File: src/rtl/toggle_event_decoder.sv
// Receive side of a toggle-encoded event link: synchronises the toggle line,
// turns each level change into an event, and queues events behind valid/ready.
module toggle_event_decoder #(
    parameter int SYNC_STAGES = 2,
    parameter int CNT_W       = 4,
    parameter int TOT_W       = 16
) (
    input  logic             clk,
    input  logic             rst,
    input  logic             tog_in,
    output logic             ev_pulse,
    output logic             ev_valid,
    input  logic             ev_ready,
    output logic [CNT_W-1:0] pend_cnt,
    output logic [TOT_W-1:0] total_cnt,
    output logic             ovf,
    input  logic             ovf_clr,
    output logic             armed
);

    typedef enum logic {
        ST_ARM,
        ST_RUN
    } state_e;

    localparam int ARM_W = 3;

    state_e                 state_q, state_d;
    logic [ARM_W-1:0]       arm_cnt_q, arm_cnt_d;
    logic [SYNC_STAGES-1:0] sync_q;
    logic                   prev_q, prev_d;
    logic                   ev_pulse_q;
    logic [CNT_W-1:0]       pend_q, pend_d;
    logic [TOT_W-1:0]       total_q, total_d;
    logic                   ovf_q, ovf_d;

    logic sync_out;
    logic detect;
    logic accept;
    logic pend_full;

    assign sync_out  = sync_q[SYNC_STAGES-1];
    assign accept    = (pend_q != '0) && ev_ready;
    assign pend_full = (pend_q == '1);

    // Arming waits for the synchroniser to flush so the idle level of tog_in
    // is captured into prev rather than reported as an event.
    always_comb begin
        // NOTE: every combinational output gets a default first so no path
        // leaves it unassigned, which would infer a latch.
        state_d   = state_q;
        arm_cnt_d = arm_cnt_q;
        prev_d    = prev_q;
        detect    = 1'b0;
        case (state_q)
            ST_ARM: begin
                if (arm_cnt_q == ARM_W'(SYNC_STAGES)) begin
                    prev_d  = sync_out;
                    state_d = ST_RUN;
                end else begin
                    arm_cnt_d = arm_cnt_q + ARM_W'(1);
                end
            end
            ST_RUN: begin
                if (sync_out != prev_q) begin
                    prev_d = sync_out;
                    detect = 1'b1;
                end
            end
            default: state_d = ST_ARM;
        endcase
    end

    always_comb begin
        pend_d  = pend_q;
        ovf_d   = ovf_clr ? 1'b0 : ovf_q;
        total_d = total_q + TOT_W'(detect);
        if (detect && !accept) begin
            if (pend_full) begin
                ovf_d = 1'b1;  // a set in the same cycle as ovf_clr must win
            end else begin
                pend_d = pend_q + CNT_W'(1);
            end
        end else if (!detect && accept) begin
            pend_d = pend_q - CNT_W'(1);
        end
    end

    // NOTE: sequential state uses non-blocking assignments so every register
    // samples the pre-edge value of the others, exactly like real flops.
    always_ff @(posedge clk or posedge rst) begin
        if (rst) begin
            state_q    <= ST_ARM;
            arm_cnt_q  <= '0;
            sync_q     <= '0;
            prev_q     <= 1'b0;
            ev_pulse_q <= 1'b0;
            pend_q     <= '0;
            total_q    <= '0;
            ovf_q      <= 1'b0;
        end else begin
            state_q    <= state_d;
            arm_cnt_q  <= arm_cnt_d;
            sync_q     <= {sync_q[SYNC_STAGES-2:0], tog_in};
            prev_q     <= prev_d;
            ev_pulse_q <= detect;
            pend_q     <= pend_d;
            total_q    <= total_d;
            ovf_q      <= ovf_d;
        end
    end

    assign ev_pulse  = ev_pulse_q;
    assign ev_valid  = (pend_q != '0);
    assign pend_cnt  = pend_q;
    assign total_cnt = total_q;
    assign ovf       = ovf_q;
    assign armed     = (state_q == ST_RUN);

endmodule

File: config.mk
export PLATFORM = asap7
export DESIGN_NAME = toggle_event_decoder
export DESIGN_NICKNAME = d
export VERILOG_FILES = /design/src/rtl/toggle_event_decoder.sv
export SDC_FILE = /design/constraint.sdc
export NUM_CORES = 1
export LEC_CHECK = 0
export ABC_AREA = 1
export BUFFER_PORTS_ARGS = -buffer_cell BUFx2_ASAP7_75t_R
export CAP_MARGIN = 20
export CORE_ASPECT_RATIO = 1.75
export CORE_MARGIN = 2
export CORE_UTILIZATION = 55
export CORNER = BC
export CTS_CLUSTER_SIZE = 25
export DETAILED_ROUTE_END_ITERATION = 12
export PLACE_DENSITY = 0.79
export SYNTH_ARGS = -nofsm -noshare
export SYNTH_HDL_FRONTEND = slang
export SYNTH_SLANG_ARGS = --single-unit
File: constraint.sdc
# times in ps, capacitances in fF
create_clock -name clk -period 340 [get_ports clk]
set_input_delay 17 -clock clk [delete_from_list [all_inputs] [get_ports clk]]
set_output_delay 17 -clock clk [all_outputs]
set_load 1 [all_outputs]
==> results.md, run 1 <==
* Status: complete, no violations
* Sequential Power Share at 0.404
* Cell area after synthesis at 22.2 µm²
* Post-DP HPWL at 333 µm
* Largest stage delay, worst path at 53 ps
* DR vias/cell at 5.14
* Synthesized area per cell at 0.153 µm²
* Placed Instances at 260
* Crit-path cells: INVx2 -> NAND2x2 -> NAND2x2 -> INVx2 -> NAND2x1 -> FAx1 -> AND2x2 -> AOI21x1 -> XOR2x2
* Count of final hold-check violations at 0
* Worst reg2reg path depth at 9
* Clock Tree Buf Depth at 2
* Syn Inst Count at 145
* Seq/Total Area, Yosys at 0.494
* Top cells by area, synth: DFFASRHQNx1 49%, XOR2x2 12%, INVx1 6.5%, AND3x1 3.9%, NAND2x1 3.5%
* WL M2 at 125 µm
* Nature of the critical path startpoint: register
* DRT iter0 DRCs at 5
* Wirelength per Cell at 1.51 µm
* Sw Ratio at 0.382
* Internal at 0.254 mW
* Synth warn at 1
* Largest net degree at the start of global routing at 30
* Clock latency at the later pin of the worst-skew pair at 36 ps
* Synth Flop Type: DFFASRHQNx1
* CP arrival at 237 ps
* Yosys reg bits at 29
* DIE AREA at 109 µm²
* Root cell of the clock tree: BUFx2
* RR Endpoint: pend_cnt[2]$_DFFE_PP0P_
* Final period util at 0.629
* H-tree Lvls at 2
* Area Overhead vs Synth at 26.2%
* Num CTS Buffers at 5
* Worst slew margin relative to its limit at 0.444
* Hold Crit Start: ovf_clr
* Unrepaired setup endpoints after global routing: no
* Crit path max-delay cell type: DFFASRHQNx1
* Die H at 12.4 µm
* Worst Hold Class: in2reg
* Worst endpoint required time at 363 ps
* Worst reg-to-reg setup slack at 126 ps
* CP max FO at 7
* Switching power at 0.157 mW
* Slew Viols, Final at 0
* DR pass1 iterations at 3
* Commonest non-fill, non-tap cell in the layout: BUFx2
* Most frequent cells in the layout: 40 x BUFx2, 33 x INVx1, 29 x DFFASRHQNx1, 29 x TIEHIx1, 16 x XOR2x2
* Reg clk slew, reported paths at 19 ps
* Via count at 1398
* Power Total at 0.411 mW
* Core ar. at 38.5 µm²
* Top cell type by total area after synthesis: DFFASRHQNx1
* Layout cell share with drive strength beyond 1 at 0.321
* CP Capture Type: register
* Fmax at 4670 MHz
* Design area at 28.1 µm²
* Die Span X at 8.81 µm
* Crit path capture: pend_cnt[2]$_DFFE_PP0P_
* Starting Density at 0.578
* Post-Layout Cell Count at 272
* Num Clock Sinks at 29
* Post-DP Area at 27.2 µm²
* Setup bufs post-CTS at 0
* Maxcap violations at 0
* Ant. Diodes at 0
* Power share of the clock group at 0.175
* Setup Skew at 2.36 ps
* Synth unique cells at 25
* # rows at 30
* I/O Buffers at 28
* Post-route DRC at 0
* Setup CP Type: reg2reg
* Crit. Startpoint: prev_q$_DFFE_PP0P_
* DR top layer: M5
* Power Density at 14700 mW/mm²
* Number of global-route vias before repair at 1430
* Worst r2r src: prev_q$_DFFE_PP0P_
* CTS Hold Bufs at 3
* M3 wire len at 234 µm
* M4 wire length at 33 µm
* Asr flop ratio synth at 1.00
* Antenna Nets Post-Route at 0
* Logic pwr share at 0.421
* Worst VDD drop at 3920 µV
* Hold Slack at 7.83 ps
* Routed WL at 411 µm
* Final net count at 217
* Setup violators final at 0
* # IOs at 29
* Global route overflow at 0
* CTS tree: done
* Synth top area share at 0.494
* Setup TNS at 0 ps
* Worst-Margin Slew at 178 ps
* Leak at 12.8 nW
* Total GRT Usage at 0.0481
* CTS resizes at 0
* First-pass GRT wire length at 671 µm
* Tmin final at 214 ps
* Gpl congestion at 0.536
## cell usage after synthesis, drive strengths merged, types with 2 or more instances
cell type,instances
OAI21,2
XOR2,18
DFFASRHQN,29
AO21,4
NOR2,7
NAND3,4
AND4,4
INV,37
NAND2,12
AND2,2
AND3,10
NOR3,3
AOI21,5
## worst max-delay path, delay by kind of cell, from the launching register on
family | cells | cell delay [ps]
compound gates | 1 | 9
xor+xnor | 1 | 25
fa+ha+maj | 1 | 19
buf+inv | 2 | 23
flops | 1 | 53
simple gates | 4 | 69
## state kept, by name, summed over array words and instances (netlist names)
| signal | cells |
|---|---|
| pend_cnt | 4 |
| prev_q | 1 |
| arm_cnt_q | 3 |
| armed | 1 |
| ovf | 1 |
| total_cnt | 16 |
| ev_pulse | 1 |
| sync_q | 2 |
## kinds of logic after synthesis
logic type | Yosys count | synth area share
AOI/OAI and AO/OA | 13 | 0.0643
xor gates and xnor gates | 19 | 0.138
adders and majority gates | 1 | 0.00918
buffers and inverters | 38 | 0.0787
DFF | 29 | 0.494
other | 1 | 0.00197
and+or+nand+nor | 44 | 0.213
## power groups by stage
stage | Combinational (mW) | Sequential, mW | Clock (mW)
2_1_floorplan | 0.132 | 0.166 | 0
3_3_place_gp | 0.170 | 0.168 | 0
3_5_place_dp | 0.174 | 0.169 | 0
4_1_cts | 0.175 | 0.166 | 0.0730
5_1_grt | 0.181 | 0.168 | 0.0786
6_report | 0.173 | 0.166 | 0.0720
## layer usage
layer / global-route usage / vias to the layer above
M6: 0 / 0
M7: 0 / -
M5: 0.0188 / 0
M2: 0.0817 / 781
M3: 0.109 / 63
M4: 0.0220 / 18
M1: - / 536
## stage by stage
step	utilization	setup WS (ps)
CTS	0.727	127
global placement	0.706	135
floorplan	-	140
finish	0.729	126
global route	0.729	119
detailed placement	0.706	129
## cell type report
cell class	instances	area, µm²
fillers	193	10.4
multi-input cells	77	9.45
tie cells	29	1.27
inverters	37	1.68
clock buffers	8	0.583
flip-flops and latches	29	11.0
repair buffers	32	2.33
well taps	60	1.75
## how the worst min path moves through the flow
stage	to	slack [ps]	depth (start not counted)
6_report	ovf$_DFF_PP0_	8	4
4_1_cts	sync_q[0]$_DFF_PP0_	1	3
3_3_place_gp	sync_q[0]$_DFF_PP0_	18	1
2_1_floorplan	sync_q[0]$_DFF_PP0_	7	0
5_1_grt	ovf$_DFF_PP0_	4	4
3_5_place_dp	sync_q[0]$_DFF_PP0_	18	1
Note: power is estimated with default switching activity, not from simulation.
==> run 2, diff against run 1 <==
==> constraint.sdc (replaced) <==
# times in ps, capacitances in fF
create_clock -name clk -period 204 [get_ports clk]
set_input_delay 10.2 -clock clk [delete_from_list [all_inputs] [get_ports clk]]
set_output_delay 10.2 -clock clk [all_outputs]
set_load 1 [all_outputs]
==> run 2 against run 1 <==
Count of clock-buffer cells in the layout did not move. Sequential power rose by 63%. Design area rose by 3.2%. Core utilization rose by 2.3 points. Largest cell class unchanged. Highest routed layer unchanged.
==> results.md, run 2 (synthesis gave the netlist of run 1 again) <==
* Final net count at 227
* Post-route DRC at 0
* First-pass GRT wire length at 668 µm
* Area Overhead vs Synth at 30.2%
* Worst reg2reg path depth at 9
* Final period util at 0.964
* Ant. Diodes at 0
* Switching power at 0.268 mW
* Post-Layout Cell Count at 282
* Core ar. at 38.5 µm²
* Antenna Nets Post-Route at 0
* Maxcap violations at 0
* Die H at 12.4 µm
* Layout cell share with drive strength beyond 1 at 0.356
* Count of final hold-check violations at 0
* M3 wire len at 231 µm
* Starting Density at 0.578
* Total GRT Usage at 0.0480
* CP arrival at 219 ps
* Most frequent cells in the layout: 42 x BUFx2, 33 x INVx1, 29 x DFFASRHQNx1, 29 x TIEHIx1, 16 x XOR2x2
* Max reg flops at 16
* Slew Viols, Final at 0
* Number of global-route vias before repair at 1472
* Setup bufs post-CTS at 0
* Post-DP Area at 27.9 µm²
* Fmax at 5090 MHz
* Global route overflow at 0
* Power Total at 0.708 mW
* CTS tree: done
* Sequential Power Share at 0.381
* # IOs at 29
* Hold Crit Depth at 3
* Setup violators final at 0
* DIE AREA at 109 µm²
* Worst slew margin relative to its limit at 0.795
* Worst Hold Class: in2reg
* Root cell of the clock tree: BUFx2
* Wirelength per Cell at 1.44 µm
* Power share of the clock group at 0.170
* I/O Buffers at 28
* Setup CP Type: reg2reg
* Worst-Margin Slew at 65.4 ps
* Largest net degree at the start of global routing at 30
* DR pass1 iterations at 4
* Nature of the critical path startpoint: register
* Num CTS Buffers at 5
* Power Density at 24500 mW/mm²
* Clock Tree Buf Depth at 2
* Leak at 13.6 nW
* Die Span X at 8.81 µm
* Clock latency at the later pin of the worst-skew pair at 36 ps
* M4 wire length at 32 µm
* CP max FO at 3
* DRT iter0 DRCs at 16
* Logic pwr share at 0.449
* Gpl congestion at 0.547
* Design area at 29.0 µm²
* Commonest non-fill, non-tap cell in the layout: BUFx2
* CP Capture Type: register
* Setup TNS at 0 ps
* Reg clk slew, reported paths at 19 ps
* Num Clock Sinks at 29
* H-tree Lvls at 2
* Tmin final at 197 ps
* Internal at 0.440 mW
* Routed WL at 405 µm
* Util after Layout at 0.752
* Worst endpoint required time at 227 ps
* WL M2 at 127 µm
* Post-DP HPWL at 338 µm
* # rows at 30
* Placed Instances at 268
* Via count at 1492
* Setup Skew at 2.59 ps
* Status: complete, no violations
* Sw Ratio at 0.379
* DR vias/cell at 5.29
* Unrepaired setup endpoints after global routing: no
* Worst VDD drop at 7290 µV
## run 2: cell count changes in the layout (fill, tap and decap cells not counted)
cell     before  now
BUFx2        40   42
BUFx3         0    8
NAND2x1       9    8
NAND2x2       3    4
## run 2: worst paths after layout
kind	start	to	slack [ps]
max in group asynchronous	rst	total_cnt[5]$_DFF_PP0_	177
setup / recovery	prev_q$_DFFE_PP0P_	pend_cnt[2]$_DFFE_PP0P_	7
hold reg to reg	sync_q[0]$_DFF_PP0_	sync_q[1]$_DFF_PP0_	32
setup reg to reg	prev_q$_DFFE_PP0P_	pend_cnt[2]$_DFFE_PP0P_	7
hold / removal	ev_ready	pend_cnt[3]$_DFFE_PP0P_	4
min in group asynchronous	rst	sync_q[1]$_DFF_PP0_	9
## run 2: power by group through the flow
stage | Combinational [mW] | Sequential (mW) | Clock (mW)
5_1_grt | 0.333 | 0.273 | 0.129
2_1_floorplan | 0.220 | 0.276 | 0
6_report | 0.318 | 0.270 | 0.120
3_3_place_gp | 0.311 | 0.274 | 0
3_5_place_dp | 0.316 | 0.275 | 0
4_1_cts | 0.320 | 0.270 | 0.122
## run 2: critical path: stages, from the launching register on
cell and delay (ps):
DFFASRHQNx1 54, INVx2 12, NAND2x2 10, NAND2x2 13, INVx2 10, NAND2x2 13, FAx1 16, AND2x2 21
AOI21x1 9, XOR2x2 25
## run 2: cell type report
| cell class | instances | area [µm²] |
|---|---|---|
| Clock buffer | 8 | 0.583 |
| Fill cell | 192 | 9.54 |
| Inverter | 37 | 1.68 |
| Multi-Input combinational cell | 77 | 9.51 |
| Sequential cell | 29 | 11.0 |
| Tap cell | 60 | 1.75 |
| Tie cell | 29 | 1.27 |
| Timing Repair Buffer | 42 | 3.18 |
## run 2: layer usage
| metal | vias up | global-route usage | part of all wire |
|---|---|---|---|
| M5 | 0 | 0.0184 | 0.035 |
| M1 | 556 | - | - |
| M3 | 91 | 0.111 | 0.57 |
| M7 | - | 0 | 0 |
| M6 | 0 | 0 | 0 |
| M2 | 827 | 0.0800 | 0.31 |
| M4 | 18 | 0.0212 | 0.079 |
## run 2: repair_timing
item | CTS | global route
setup endpoints to repair | 0 | 1
hold buffers | 6 | 0
hold endpoints to repair | 31 | 0
resized for setup | 0 | 1
## run 2: per-stage QoR
step | worst slack [ps] | hold slack (ps)
floorplan | 4.01 | 0.228
global placement | 11.9 | 11.4
detailed placement | 8.35 | 11.5
CTS | 4.51 | 2.85
global route | 1.88 | 2.20
finish | 7.37 | 4.23
==> run 3, diff against run 2 <==
--- a/config.mk
+++ b/config.mk
@@ -10,11 +10,11 @@
 export CAP_MARGIN = 20
 export CORE_ASPECT_RATIO = 1.75
 export CORE_MARGIN = 2
-export CORE_UTILIZATION = 55
+export CORE_UTILIZATION = 53
 export CORNER = BC
 export CTS_CLUSTER_SIZE = 25
 export DETAILED_ROUTE_END_ITERATION = 12
-export PLACE_DENSITY = 0.79
+export PLACE_DENSITY = 0.77
 export SYNTH_ARGS = -nofsm -noshare
 export SYNTH_HDL_FRONTEND = slang
 export SYNTH_SLANG_ARGS = --single-unit
==> constraint.sdc (replaced) <==
# times in ps, capacitances in fF
create_clock -name clk -period 210 [get_ports clk]
set_input_delay 10.5 -clock clk [delete_from_list [all_inputs] [get_ports clk]]
set_output_delay 10.5 -clock clk [all_outputs]
set_load 1 [all_outputs]
==> run 3 against run 2 <==
Maximum frequency down 1.9%. Clock power up 5%. Design area down 1.1%. Total power down 3.8%. Core utilization down 4.0 points. Clock skew up 0.42 ps. Critical endpoint is now total_cnt[15]$_DFF_PP0_. Critical path depth down 2. Combinational power down 9.7%. Largest power group unchanged. First-iteration DRC count rose to 2.8 times the previous value. Non-clock buffer count down 4. Largest cell class unchanged. Highest routed layer unchanged. Setup slack better by 2.1 ps. Die area up 2.3%.
==> results.md, run 3 (synthesis gave the netlist of run 1 again) <==
* Status: complete, no violations
* Num Clock Sinks at 29
* Gpl congestion at 0.552
* Max reg flops at 16
* M3 wire len at 219 µm
* Setup Skew at 3.01 ps
* Post-route DRC at 0
* I/O Buffers at 28
* Die H at 12.6 µm
* Ant. Diodes at 0
* RR Endpoint: total_cnt[15]$_DFF_PP0_
* CTS resizes at 0
* Fmax at 4990 MHz
* Reg clk slew, reported paths at 18 ps
* Switching power at 0.254 mW
* CTS tree: done
* # IOs at 29
* CP max FO at 6
* Internal at 0.427 mW
* Power share of the clock group at 0.184
* Nature of the critical path startpoint: register
* Power Density at 23800 mW/mm²
* Via count at 1399
* Routed WL at 394 µm
* Total GRT Usage at 0.0453
* Number of global-route vias before repair at 1385
* CP arrival at 224 ps
* Final period util at 0.955
* Post-DP Area at 27.6 µm²
* Worst endpoint required time at 233 ps
* Unrepaired setup endpoints after global routing: no
* Maxcap violations at 0
* WL M2 at 126 µm
* CP Capture Type: register
* Final net count at 223
* Hold Crit Start: ev_ready
* First-pass GRT wire length at 659 µm
* Sw Ratio at 0.373
* Leak at 13.3 nW
* DRT iter0 DRCs at 44
* Count of final hold-check violations at 0
* Largest net degree at the start of global routing at 30
* Layout cell share with drive strength beyond 1 at 0.336
* Commonest non-fill, non-tap cell in the layout: BUFx2
* Tmin final at 200 ps
* Worst VDD drop at 6580 µV
* M4 wire length at 32 µm
* H-tree Lvls at 2
* Logic pwr share at 0.421
* Worst-Margin Slew at 65.3 ps
* DR pass1 iterations at 3
* Area Overhead vs Synth at 28.8%
* Antenna Nets Post-Route at 0
* DR vias/cell at 5.01
* DIE AREA at 112 µm²
* Worst reg2reg path depth at 7
* Clock Tree Buf Depth at 2
* Starting Density at 0.553
* Worst Hold Class: in2reg
* Most frequent cells in the layout: 40 x BUFx2, 33 x INVx1, 29 x DFFASRHQNx1, 29 x TIEHIx1, 16 x XOR2x2
* Setup violators final at 0
* Hold Slack at 4.38 ps
* Root cell of the clock tree: BUFx2
* Num CTS Buffers at 5
* Global route overflow at 0
* Core ar. at 40.2 µm²
* Setup CP Type: reg2reg
* Sequential Power Share at 0.395
* Clock latency at the later pin of the worst-skew pair at 36 ps
* Hold Crit Depth at 3
* Wirelength per Cell at 1.41 µm
* Design area at 28.6 µm²
* Worst r2r src: armed$_DFF_PP0_
* Hold endpoint: pend_cnt[3]$_DFFE_PP0P_
* Worst reg-to-reg setup slack at 10 ps
* Die Span X at 8.90 µm
* Post-DP HPWL at 335 µm
* Worst slew margin relative to its limit at 0.796
* # rows at 31
* Slew Viols, Final at 0
* Setup TNS at 0 ps
* Fill count at 218
## run 3: metrics by stage
| stage | power [mW] | utilization | setup slack, ps | instances |
|---|---|---|---|---|
| final | 0.681 | 0.712 | 9.50 | 279 |
| after global routing | 0.706 | 0.712 | 1.09 | 279 |
| after CTS | 0.686 | 0.712 | 9.05 | 279 |
| after detailed placement | 0.561 | 0.686 | 12.5 | 266 |
| after global placement | 0.557 | 0.686 | 16.4 | 266 |
| after floorplan | 0.482 | - | 10.0 | 173 |
## run 3: worst max-delay path, cell delays in order (launching register included)
cell	delay, ps
DFFASRHQNx1	53
AOI21x1	24
NAND2x2	10
BUFx3	21
NOR3x2	16
AND3x1	29
NAND2x1	10
XOR2x2	24
## run 3: power by group through the flow
stage          clock network (mW)  logic [mW]  registers [mW]
2_1_floorplan                   0       0.214           0.269
3_3_place_gp                    0       0.284           0.272
3_5_place_dp                    0       0.287           0.274
4_1_cts                     0.126       0.291           0.269
5_1_grt                     0.134       0.301           0.272
6_report                    0.126       0.287           0.269
## run 3: worst max path at each step
stage / startpoint / to / slack, ps / depth (start not counted)
final: armed$_DFF_PP0_ / total_cnt[15]$_DFF_PP0_ / 10 / 7
after global routing: armed$_DFF_PP0_ / total_cnt[15]$_DFF_PP0_ / 1 / 7
after CTS: armed$_DFF_PP0_ / total_cnt[11]$_DFF_PP0_ / 9 / 7
after detailed placement: armed$_DFF_PP0_ / total_cnt[11]$_DFF_PP0_ / 12 / 7
after global placement: armed$_DFF_PP0_ / total_cnt[15]$_DFF_PP0_ / 16 / 7
after floorplan: prev_q$_DFFE_PP0P_ / pend_cnt[2]$_DFFE_PP0P_ / 10 / 9
## run 3: final cells by class
class	count	area, µm²	share of cell area
clock buffers	7	0.612	0.0214
inverters	37	1.68	0.0586
multi-input cells	77	9.45	0.330
flip-flops and latches	29	11.0	0.384
well taps	62	1.81	0.0631
tie cells	29	1.27	0.0443
repair buffers	38	2.83	0.0988
## run 3: routing by layer
layer / GRT usage / part of all wire
M2: 0.0804 / 0.32
M3: 0.100 / 0.56
M4: 0.0198 / 0.081
M5: 0.0180 / 0.038
M6: 0 / 0
M7: 0 / 0
## run 3: repair_timing
item | 4_1_cts | 5_1_grt
hold buffers | 6 | 0
setup buffers | 0 | 0
endpoints found under the hold margin | 31 | 0
